[config.mk]
export PLATFORM = ihp-sg13g2
export DESIGN_NAME = code_entry_sequencer_flat
export DESIGN_NICKNAME = d
export VERILOG_FILES = /design/src/rtl/code_entry_sequencer_if.sv /design/src/rtl/code_entry_sequencer.sv /design/src/flat_wrapper.sv
export SDC_FILE = /design/constraint.sdc
export NUM_CORES = 1
export LEC_CHECK = 0
export BUFFER_PORTS_ARGS = -buffer_cell sg13g2_buf_1
export CORE_AREA = 22 22 105 108
export CTS_CLUSTER_DIAMETER = 200
export DETAILED_ROUTE_END_ITERATION = 7
export DIE_AREA = 0 0 127 130
export SYNTH_ARGS = -nofsm -noshare
export SYNTH_HDL_FRONTEND = slang
export SYNTH_SLANG_ARGS = --single-unit
[constraint.sdc]
create_clock -name clk -period 2.4 [get_ports clk]
set_input_delay 0.12 -clock clk [delete_from_list [all_inputs] [get_ports clk]]
set_output_delay 0.12 -clock clk [all_outputs]
set_load 0.03 [all_outputs]
[src/rtl/code_entry_sequencer_if.sv]
// Keypad-side and lock-side signals of the code entry sequencer.
//   sw, enter_btn, clear_btn : raw keypad inputs (asynchronous, buttons bouncy)
//   x                        : registered symbol stream to the lock
//   busy                     : high while a replay is in progress
//   entry_done               : one-cycle pulse after the last replayed symbol
//   digit_count              : symbols currently buffered
// Modports: master drives the keypad and observes the results; slave is the
// sequencer itself.
interface code_entry_sequencer_if #(
  parameter int CODE_LEN = 3
);
  logic [2:0]                      sw;
  logic                            enter_btn;
  logic                            clear_btn;
  logic [2:0]                      x;
  logic                            busy;
  logic                            entry_done;
  logic [$clog2(CODE_LEN+1)-1:0]   digit_count;

  modport master (
    output sw, enter_btn, clear_btn,
    input  x, busy, entry_done, digit_count
  );

  modport slave (
    input  sw, enter_btn, clear_btn,
    output x, busy, entry_done, digit_count
  );
endinterface

[src/rtl/code_entry_sequencer.sv]
// Front end for the digital lock: synchronizes the keypad, debounces the
// ENTER/CLEAR buttons, collects CODE_LEN symbols and then replays them on x
// in back-to-back cycles (x rests at 3'b000 otherwise).
// Ports:
//   clk   : system clock, rising edge
//   reset : asynchronous active-low reset, clears all state
//   bus   : slave side of code_entry_sequencer_if (keypad in, lock stream out)
module code_entry_sequencer #(
  parameter int CODE_LEN        = 3,
  parameter int DEBOUNCE_CYCLES = 16
) (
  input logic                   clk,
  input logic                   reset,
  code_entry_sequencer_if.slave bus
);

  localparam int DC_W  = $clog2(CODE_LEN + 1);
  localparam int IDX_W = (CODE_LEN > 1) ? $clog2(CODE_LEN) : 1;
  localparam int DB_W  = $clog2(DEBOUNCE_CYCLES + 1);

  localparam logic [DB_W-1:0]  DB_LAST  = DB_W'(DEBOUNCE_CYCLES - 1);
  localparam logic [DC_W-1:0]  DC_LAST  = DC_W'(CODE_LEN - 1);
  localparam logic [IDX_W-1:0] IDX_LAST = IDX_W'(CODE_LEN - 1);

  typedef enum logic {COLLECT, REPLAY} state_t;

  // ---------------------------------------------------------------------------
  // Symbol switches: synchronized only, sampled when ENTER is accepted.
  // ---------------------------------------------------------------------------
  logic [2:0] sw_meta_reg;
  logic [2:0] sw_sync_reg;

  always_ff @(posedge clk or negedge reset) begin
    if (!reset) begin
      sw_meta_reg <= 3'b000;
      sw_sync_reg <= 3'b000;
    end else begin
      sw_meta_reg <= bus.sw;
      sw_sync_reg <= sw_meta_reg;
    end
  end

  // ---------------------------------------------------------------------------
  // Buttons: bit 0 = ENTER, bit 1 = CLEAR. Each gets a synchronizer, a
  // debounce counter and a rising-edge detector on the debounced level.
  // ---------------------------------------------------------------------------
  logic [1:0] btn_raw;
  logic [1:0] btn_press;

  assign btn_raw = {bus.clear_btn, bus.enter_btn};

  generate
    for (genvar gi = 0; gi < 2; gi++) begin : g_btn
      logic            meta_reg;
      logic            sync_reg;
      logic            deb_reg;
      logic            deb_dly_reg;
      logic [DB_W-1:0] cnt_reg;

      always_ff @(posedge clk or negedge reset) begin
        if (!reset) begin
          meta_reg    <= 1'b0;
          sync_reg    <= 1'b0;
          deb_reg     <= 1'b0;
          deb_dly_reg <= 1'b0;
          cnt_reg     <= '0;
        end else begin
          meta_reg    <= btn_raw[gi];
          sync_reg    <= meta_reg;
          deb_dly_reg <= deb_reg;
          // Any cycle of agreement restarts the stability count, so short
          // bounces never accumulate into a level change.
          if (sync_reg == deb_reg) begin
            cnt_reg <= '0;
          end else if (cnt_reg == DB_LAST) begin
            deb_reg <= sync_reg;
            cnt_reg <= '0;
          end else begin
            cnt_reg <= cnt_reg + DB_W'(1);
          end
        end
      end

      assign btn_press[gi] = deb_reg & ~deb_dly_reg;
    end
  endgenerate

  logic enter_press;
  logic clear_press;

  assign enter_press = btn_press[0];
  assign clear_press = btn_press[1];

  // ---------------------------------------------------------------------------
  // Collect / replay FSM
  // ---------------------------------------------------------------------------
  state_t           state_reg, state_next;
  logic [DC_W-1:0]  digit_count_reg, digit_count_next;
  logic [IDX_W-1:0] idx_reg, idx_next;
  logic [IDX_W-1:0] idx_inc;
  logic [2:0]       x_reg, x_next;
  logic             busy_reg, busy_next;
  logic             done_reg, done_next;
  logic             wr_en;
  logic [2:0]       buffer [CODE_LEN];

  assign idx_inc = idx_reg + IDX_W'(1);

  always_ff @(posedge clk or negedge reset) begin
    if (!reset) begin
      state_reg       <= COLLECT;
      digit_count_reg <= '0;
      idx_reg         <= '0;
      x_reg           <= 3'b000;
      busy_reg        <= 1'b0;
      done_reg        <= 1'b0;
    end else begin
      state_reg       <= state_next;
      digit_count_reg <= digit_count_next;
      idx_reg         <= idx_next;
      x_reg           <= x_next;
      busy_reg        <= busy_next;
      done_reg        <= done_next;
    end
  end

  // Symbol store, written at the slot named by digit_count.
  always_ff @(posedge clk or negedge reset) begin
    if (!reset) begin
      for (int i = 0; i < CODE_LEN; i++) begin
        buffer[i] <= 3'b000;
      end
    end else begin
      for (int i = 0; i < CODE_LEN; i++) begin
        if (wr_en && (digit_count_reg == DC_W'(i))) begin
          buffer[i] <= sw_sync_reg;
        end
      end
    end
  end

  // x/busy are registered, so their next values are the symbol to show in the
  // following cycle. idx_reg tracks the symbol currently on x.
  always_comb begin
    state_next       = state_reg;
    digit_count_next = digit_count_reg;
    idx_next         = idx_reg;
    x_next           = 3'b000;
    busy_next        = 1'b0;
    done_next        = 1'b0;
    wr_en            = 1'b0;

    case (state_reg)
      COLLECT: begin
        if (clear_press) begin
          digit_count_next = '0;
        end else if (enter_press) begin
          wr_en = 1'b1;
          if (digit_count_reg == DC_LAST) begin
            digit_count_next = '0;
            state_next       = REPLAY;
            idx_next         = '0;
            busy_next        = 1'b1;
            // With a single-symbol code, slot 0 is being written right now,
            // so forward the captured symbol instead of the stale slot.
            x_next = (CODE_LEN == 1) ? sw_sync_reg : buffer[0];
          end else begin
            digit_count_next = digit_count_reg + DC_W'(1);
          end
        end
      end

      REPLAY: begin
        // Presses arriving here are dropped; their edge detectors keep running.
        if (idx_reg == IDX_LAST) begin
          state_next = COLLECT;
          done_next  = 1'b1;
        end else begin
          idx_next  = idx_inc;
          x_next    = buffer[idx_inc];
          busy_next = 1'b1;
        end
      end

      default: begin
        state_next = COLLECT;
      end
    endcase
  end

  assign bus.x           = x_reg;
  assign bus.busy        = busy_reg;
  assign bus.entry_done  = done_reg;
  assign bus.digit_count = digit_count_reg;

endmodule

[src/flat_wrapper.sv]
// flat-port wrapper written by rule: the top's interface ports become plain ports
module code_entry_sequencer_flat 
#(
  parameter int CODE_LEN        = 3,
  parameter int DEBOUNCE_CYCLES = 16
)
  (clk, reset, bus_sw, bus_enter_btn, bus_clear_btn, bus_x, bus_busy, bus_entry_done, bus_digit_count);
  code_entry_sequencer_if #(.CODE_LEN(CODE_LEN)) bus_i ();
  input logic clk;
  input logic reset;
  input wire logic [$bits(bus_i.sw)-1:0] bus_sw;
  input wire logic [$bits(bus_i.enter_btn)-1:0] bus_enter_btn;
  input wire logic [$bits(bus_i.clear_btn)-1:0] bus_clear_btn;
  output wire logic [$bits(bus_i.x)-1:0] bus_x;
  output wire logic [$bits(bus_i.busy)-1:0] bus_busy;
  output wire logic [$bits(bus_i.entry_done)-1:0] bus_entry_done;
  output wire logic [$bits(bus_i.digit_count)-1:0] bus_digit_count;
  assign bus_i.sw = bus_sw;
  assign bus_i.enter_btn = bus_enter_btn;
  assign bus_i.clear_btn = bus_clear_btn;
  assign bus_x = bus_i.x;
  assign bus_busy = bus_i.busy;
  assign bus_entry_done = bus_i.entry_done;
  assign bus_digit_count = bus_i.digit_count;
  code_entry_sequencer #(.CODE_LEN(CODE_LEN), .DEBOUNCE_CYCLES(DEBOUNCE_CYCLES)) u_core (.clk(clk), .reset(reset), .bus(bus_i));
endmodule
# Yosys cells after proc, flatten, opt, wreduce, memory -nomap -nowiden
# Index checks and enable logic that the tools add are counted.
# totals
ff_bits	42
word_cells	83
# classes
n_eq_ne	11
n_addsub	4
mux	30
n_bitwise	8
n_reduce_logical	9
order_cmp	1
# op_table
op	count
$mux W5	4
$mux W3	6
$mux W2	7
$add A5 B1 Y5 const B	2
$eq A5 B4 Y1 const B	2
$mux W1	9
$bmux W3 S2	1
$pmux W3 S2	1
$reduce_and A2 Y1	3
$not A1 Y1	5
$add A2 B1 Y2 const B	2
$eq A2 B2 Y1 const B	2
$ne A2 B1 Y1 const B	2
$ne A2 B2 Y1 const B	2
$pmux W2 S2	1
$reduce_and A4 Y1	1
$ge A3 B3 Y1 const B	1
$logic_and A1 B1 Y1	3
$not A2 Y3	1
$and A1 B1 Y1	2
$eq A1 B1 Y1	2
$eq A2 B1 Y1 const B	1
$logic_not A2 Y1	1
$pmux W1 S2	1
$reduce_bool A2 Y1	1

# Logic depth before layout (Yosys ltp)
# Gate-level depths: netlist (run 1).
# logic_depth
word_depth	7
mapped_depth	5
depth_no_buf	4

# Worst setup path before layout (run 1)
# Ideal clock, no wire load.
# synth_path
path_kind	reg-to-reg
from	register u_core.digit_count_reg[1] (netlist: u_core.bus.digit_count[1])
to	register u_core.buffer[0] (netlist bit)
setup_slack_ns	1.357
arrival_ns	0.921
stages_incl_launch_ff	4
period_less_slack_ns	1.043
setup_ns	0.122
path_cell_list	dfrbpq_1 -> nand2b_1 -> nor4_2 -> mux2_1
# synth_between
elab_chain_len	2
# synth_rtl
item	line	rtl
start, declared	code_entry_sequencer.sv:98	logic [DC_W-1:0] digit_count_reg, digit_count_next;
start signal, assigned	code_entry_sequencer.sv:119	digit_count_reg <= digit_count_next;
$eq A2 B2 Y1	code_entry_sequencer.sv:135	if (wr_en && (digit_count_reg == DC_W'(i))) begin
$logic_and A1 B1 Y1	code_entry_sequencer.sv:135	
end signal, assigned by index	code_entry_sequencer.sv:136	buffer[i] <= sw_sync_reg;
end, declared	code_entry_sequencer.sv:105	logic [2:0] buffer [CODE_LEN];
# Every way passes these cells.
# A chain may end at the register's enable or synchronous reset.

# Final worst setup path (run 1)
# Ends and elaborated chain as after synthesis.

==> flow_metrics.tcl, run 1 <==
set metrics [dict create \
    ys_seq_elements 42 \
    cts_resized 0 \
    whs_ps 195 \
    wl_metal3_mm 1.63 \
    root_buffer "buf_4" \
    ant_nets 0 \
    cts_setup_buffers 0 \
    fmax_mhz 960 \
    initial_utilization_pct 43.6 \
    die_h_um 130 \
    fin_nets 168 \
    first_iter_violations 32 \
    grt_pass1_wl_mm 6.36 \
    wl_metal2_mm 2.17 \
    switching_share_pct 13.7 \
    dr.pass1.iters 4 \
    ys_warn_count 1 \
    grt_start_max_net_pins 9 \
    p_leak_nw 236 \
    worstHoldEndpoint "u_core.sw_sync_reg[0]" \
    core-area_mm2 0.00687 \
    r2r_slack_ps 1360 \
    antenna_cells 0 \
    rsz0062_at_grt "no" \
    final.min_clock_period_ps 1040 \
    outcome "complete, no violations" \
    wl_per_cell_um 23.2 \
    gr-total-overflow 0 \
    hold_start "u_core.sw_meta_reg[0]" \
    syn_to_final_growth_pct 12.8 \
    tightest_slew_ps 299 \
    start_kind "flip-flop" \
    timing.final.crit_share_pct 43.4 \
    drive_gt1_share_pct 7.88 \
    reg2reg_to "u_core.buffer[0]" \
    netlist_top_cells_area "dfrbpq_1, mux2_1, nor2_1" \
    clkSlewWorstSetupHoldPaths_ps 40 \
    p_int_mw 1.12 \
    r2r_start "u_core.bus.digit_count[1]" \
    final_max_slew_viol_count 0 \
    antenna_found_initial 0 \
    crit_required_ps 2510 \
    finalHoldViolations 0 \
    final_cell_mix "dfrbpq_1, buf_1, nor2_1, mux2_1, buf_4" \
    hpwl_mm 2.68 \
    vias_per_cell 5.68 \
    finalNonFillerCells 165 \
    power_frac_comb_pct 2.1 \
    holdCritPathClass "flip-flop to flip-flop" \
    reg2reg_depth 4 \
    syn_area_mm2 0.00300 \
    clk_latency_ps 230 \
    crit_fanout 8 \
    syn-num-nets 132 \
    finClkSkew_ps 6.17 \
    p_clk_share_pct 23.2 \
    core.rowCount 22 \
    postCtsHoldBufs 5 \
    cts_tree "built" \
    cts_buffer_depth 2 \
    ys_seq_area_share_pct 68.7 \
    seqPwrFrac_pct 74.6 \
    post-place-cells 145 \
    gp_congestion 0.484 \
    synthDistinctLibCells 20 \
    grt_usage_pct 3.60 \
    synth_top_area_share_pct 68.7 \
    cts_made_buffers 9 \
    largest_reg_flops 10 \
    vdd_drop_max_mv 1.88 \
    vias 937 \
    powerDensity_mw_per_mm2 383 \
    yosysTopAreaCell "dfrbpq_1" \
    route.metal4.wl_um 18 \
    die_area_mm2 0.0165 \
    wirelength_mm 3.82 \
    finalSetupViolCount 0 \
    drv_fanout 0 \
    die_w_um 127 \
    synth_cells 125 \
    clkSinkCount 42 \
    taps 0 \
    switchingPower_mw 0.178 \
    first_global_vias 1037 \
    drc 0 \
    relSlewSlack_pct 88.1 \
    tns_ps 0 \
    htreeDepth 3 \
    ios 14 \
    syn-mean-instance-area_um2 24.0 \
    holdPathStages 0 \
    portBuffers 13 \
    layout_commonest_cell "dfrbpq_1" \
    criticalPathCategory "flip-flop to flip-flop" \
    end_kind "flip-flop" \
    crit_arrival_ps 1150 \
    cap_violations 0 \
]
## per-layer routing
metal / track usage (%) / share of wire [%] / up-vias
Metal1: - / - / 532
Metal2: 8.99 / 57 / 398
Metal3: 5.76 / 43 / 7
Metal4: 0 / 0.47 / 0
Metal5: 0 / 0 / -
## cell families (layout without fill, tap and decap cells)
| kind of cell | Yosys count | after routing | share of synthesized area [%] |
|---|---|---|---|
| AOI/OAI and AO/OA | 18 | 18 | 6.18 |
| xor gates and xnor gates | 8 | 8 | 3.88 |
| and+or+nand+nor | 42 | 42 | 13.5 |
| muxes | 11 | 11 | 6.66 |
| buffers and inverters | 4 | 44 | 1.09 |
| DFF | 42 | 42 | 68.7 |
## worst max-delay path: stages, from the launching register on
cell	delay, ps
dfrbpq_1	240
nand2b_1	100
nor4_2	170
buf_1	210
mux2_1	200
## power groups by stage
stage          combinational [mW]  sequential (mW)  clock (mW)
2_1_floorplan             0.00869            0.976           0
3_3_place_gp               0.0219            0.976           0
3_5_place_dp               0.0229            0.977           0
4_1_cts                    0.0279            0.965       0.315
5_1_grt                    0.0306            0.965       0.344
6_report                   0.0275            0.965       0.301
## stage by stage
stage / util, % / power, mW / cell area (um^2) / setup slack (ps)
global route: 49.2 / 1.34 / 3380 / 1290
floorplan: - / 0.984 / 3000 / 1360
global placement: 45.6 / 0.998 / 3130 / 1370
detailed placement: 45.6 / 1.00 / 3130 / 1330
CTS: 49.2 / 1.31 / 3380 / 1350
finish: 49.2 / 1.29 / 3380 / 1360
## cell type report
cell class                 count  area [um^2]
fill                         378         3490
multi-input combinational     79          905
clock buffer                   9          131
timing repair buffer          27          241
sequential                    42         2060
clock inverter                 6         32.7
inverter                       2         10.9
## cells in the mapped netlist
library cell  number
dfrbpq_1          42
mux2_1            11
nor2_1            11
nand2b_1           8
a21oi_1            7
nor2b_1            7
a21o_1             6
and2_1             5
o21ai_1            5
xnor2_1            4
xor2_1             4
nor4_2             3
inv_1              2
nand2_1            2
nand3_1            2
nand4_1            2
buf_1              1
buf_4              1
nand2b_2           1
nor3_1             1
## worst max path at each step
stage,from,end,slack (ps)
after floorplan,u_core.bus.digit_count[1],u_core.buffer[0],1360
after global placement,reset,u_core.buffer[4],1370
after detailed placement,reset,u_core.buffer[7],1330
after CTS,u_core.bus.digit_count[1],u_core.buffer[0],1350
after global routing,u_core.bus.digit_count[1],u_core.buffer[0],1290
final,u_core.bus.digit_count[1],u_core.buffer[0],1360
No activity file was read; power rests on OpenSTA's default activity.
==> run 2: changes to the inputs <==
- ABC_AREA: unset -> 1
- CORE_AREA: 22 22 105 108 -> 22 22 104 107
- DIE_AREA: 0 0 127 130 -> 0 0 126 129
- PLACE_DENSITY: unset -> 0.67
- clock period: 2.4 -> 0.9 ns (I/O delays scaled with it)
==> flow_metrics.tcl, run 2 <==
set metrics [dict create \
    syn-num-nets 159 \
    finalSetupViolCount 0 \
    synthFlopType "dfrbpq_1" \
    fin_nets 203 \
    crit_fanout 8 \
    slowest_stage "dfrbpq_1" \
    ant_nets 0 \
    ys_seq_elements 42 \
    syn_area_mm2 0.00294 \
    netlist_top_cells_area "dfrbpq_1, o21ai_1, nand2_1" \
    cts_tree "built" \
    timing.final.crit_share_pct 92.1 \
    drive_gt1_share_pct 10.5 \
    portBuffers 13 \
    root_buffer "buf_4" \
    ios 14 \
    antenna_cells 0 \
    crit_arrival_ps 910 \
    outcome "complete, no violations" \
    wirelength_mm 3.97 \
    die_h_um 129 \
    grt_usage_pct 3.72 \
    yosysTopAreaCell "dfrbpq_1" \
    synth_cells 152 \
    tns_ps 0 \
    ys_seq_area_share_pct 70.0 \
    layout_commonest_cell "dfrbpq_1" \
    dr.pass1.iters 4 \
    wl_per_cell_um 19.9 \
    gp_congestion 0.478 \
    initial_utilization_pct 43.3 \
    final.min_clock_period_ps 829 \
    tightest_slew_ps 168 \
    cts_made_buffers 9 \
    vdd_drop_max_mv 13.1 \
    core-area_mm2 0.00679 \
    cap_violations 0 \
    clkSinkCount 42 \
    placed_cell_area_mm2 0.00315 \
    syn_to_final_growth_pct 16.1 \
    largest_reg_flops 10 \
    drv_fanout 0 \
    final_max_slew_viol_count 0 \
    crit_chain "nor2b_2 > nand3_1 > buf_4 > o21ai_1" \
    clk_latency_ps 220 \
    synthDistinctLibCells 14 \
    clkSlewWorstSetupHoldPaths_ps 40 \
    start_kind "flip-flop" \
    reg2reg_depth 4 \
    fmax_mhz 1210 \
    yosysMostFrequentCell "dfrbpq_1" \
    max_stage_delay_ps 180 \
    p_leak_nw 229 \
    grt_pass1_wl_mm 6.46 \
    rsz0062_at_grt "no" \
    grt_start_max_net_pins 9 \
    vias_per_cell 5.56 \
    first_global_vias 1106 \
    die_w_um 126 \
    first_iter_violations 31 \
    antenna_found_initial 0 \
    relSlewSlack_pct 93.3 \
    criticalPathCategory "flip-flop to flip-flop" \
    ys_warn_count 1 \
    fin_area_mm2 0.00341 \
    taps 0 \
    vias 1111 \
    cts_buffer_depth 2 \
    finalHoldViolations 0 \
    hpwl_mm 3.08 \
    final_cell_mix "dfrbpq_1, inv_1, o21ai_1" \
    crit_required_ps 980 \
    holdCritPathClass "input pin to asynchronous set/reset pin" \
    syn-mean-instance-area_um2 19.3 \
    gr-total-overflow 0 \
    finClkSkew_ps 3.86 \
    die_area_mm2 0.0163 \
    drc 0 \
    htreeDepth 3 \
    synth_top_area_share_pct 70.0 \
    end_kind "flip-flop" \
    powerDensity_mw_per_mm2 1010 \
    synth_common_cells "dfrbpq_1, o21ai_1, inv_1" \
    core.rowCount 22 \
]
## run 2: changes by cell type after synthesis, moves of 3 or more
cell | before | now
a21o_1 | 6 | 0
and2_1 | 5 | 0
inv_1 | 2 | 24
mux2_1 | 11 | 0
nand2_1 | 2 | 19
nand2b_1 | 8 | 0
nand3_1 | 2 | 8
nor2b_1 | 7 | 4
nor3_1 | 1 | 5
nor4_2 | 3 | 0
o21ai_1 | 5 | 25
xnor2_1 | 4 | 0
## run 2: final timing paths
check / startpoint / to / slack, ps
worst max-delay path: u_core.g_btn[0].deb_reg / u_core.bus.x[1] / 70
worst min-delay path: reset / u_core.sw_sync_reg[1] / 120
worst max register to register: u_core.g_btn[0].deb_reg / u_core.bus.x[1] / 70
worst min register to register: u_core.sw_meta_reg[0] / u_core.sw_sync_reg[0] / 190
max in group asynchronous: reset / u_core.sw_meta_reg[2] / 560
min in group clk: u_core.sw_meta_reg[0] / u_core.sw_sync_reg[0] / 190
## run 2: repair_timing
item                       CTS  global route
setup endpoints to repair    0             3
hold endpoints to repair     5             0
gates resized for setup      0             2
setup buffers                0             1
hold buffers                 5             0
## run 2: layout make-up
class,instances,area [um^2]
Clock buffer,9,131
Clock inverter,6,32.7
Fill cell,377,3380
Inverter,24,131
Multi-Input combinational cell,83,724
Sequential cell,42,2060
Timing Repair Buffer,36,334
## run 2: cells by family (layout without fill, tap and decap cells)
family / after synthesis / after routing / share of synthesized area (%)
AOI/OAI and AO/OA: 34 / 34 / 10.7
buffers and inverters: 27 / 75 / 5.44
DFF: 42 / 42 / 70.0
xor gates and xnor gates: 2 / 2 / 0.988
and+or+nand+nor: 47 / 47 / 12.8
## run 2: stage by stage
step           hold slack, ps  power, mW  setup slack (ps)  cells  utilization (%)
2_1_floorplan            77.2       2.63              73.9    152                -
3_3_place_gp              129       2.67               117    179             46.4
3_5_place_dp              130       2.67              83.9    179             46.4
4_1_cts                   118       3.46              48.6    199             50.0
5_1_grt                   111       3.54              3.39    200             50.2
6_report                  120       3.43              71.5    200             50.2
## run 2: routing by layer
layer	vias up	wire [um]	GRT usage, %
Metal5	-	0	0
Metal4	0	69	0
Metal3	18	1520	5.19
Metal2	477	2380	10.5
Metal1	616	-	-
## run 2: critical path: cells and delay by family, from the launching register on
kind / cells / cell delay [ps]
and+or+nand+nor: 2 / 270
AOI/OAI and AO/OA: 1 / 110
DFF: 1 / 180
buffers and inverters: 1 / 130
## run 2: power breakdown
group	internal (mW)	switching [mW]
clock	0.386	0.388
sequential	2.55	0.0144
combinational	0.0365	0.0512
total	2.98	0.453
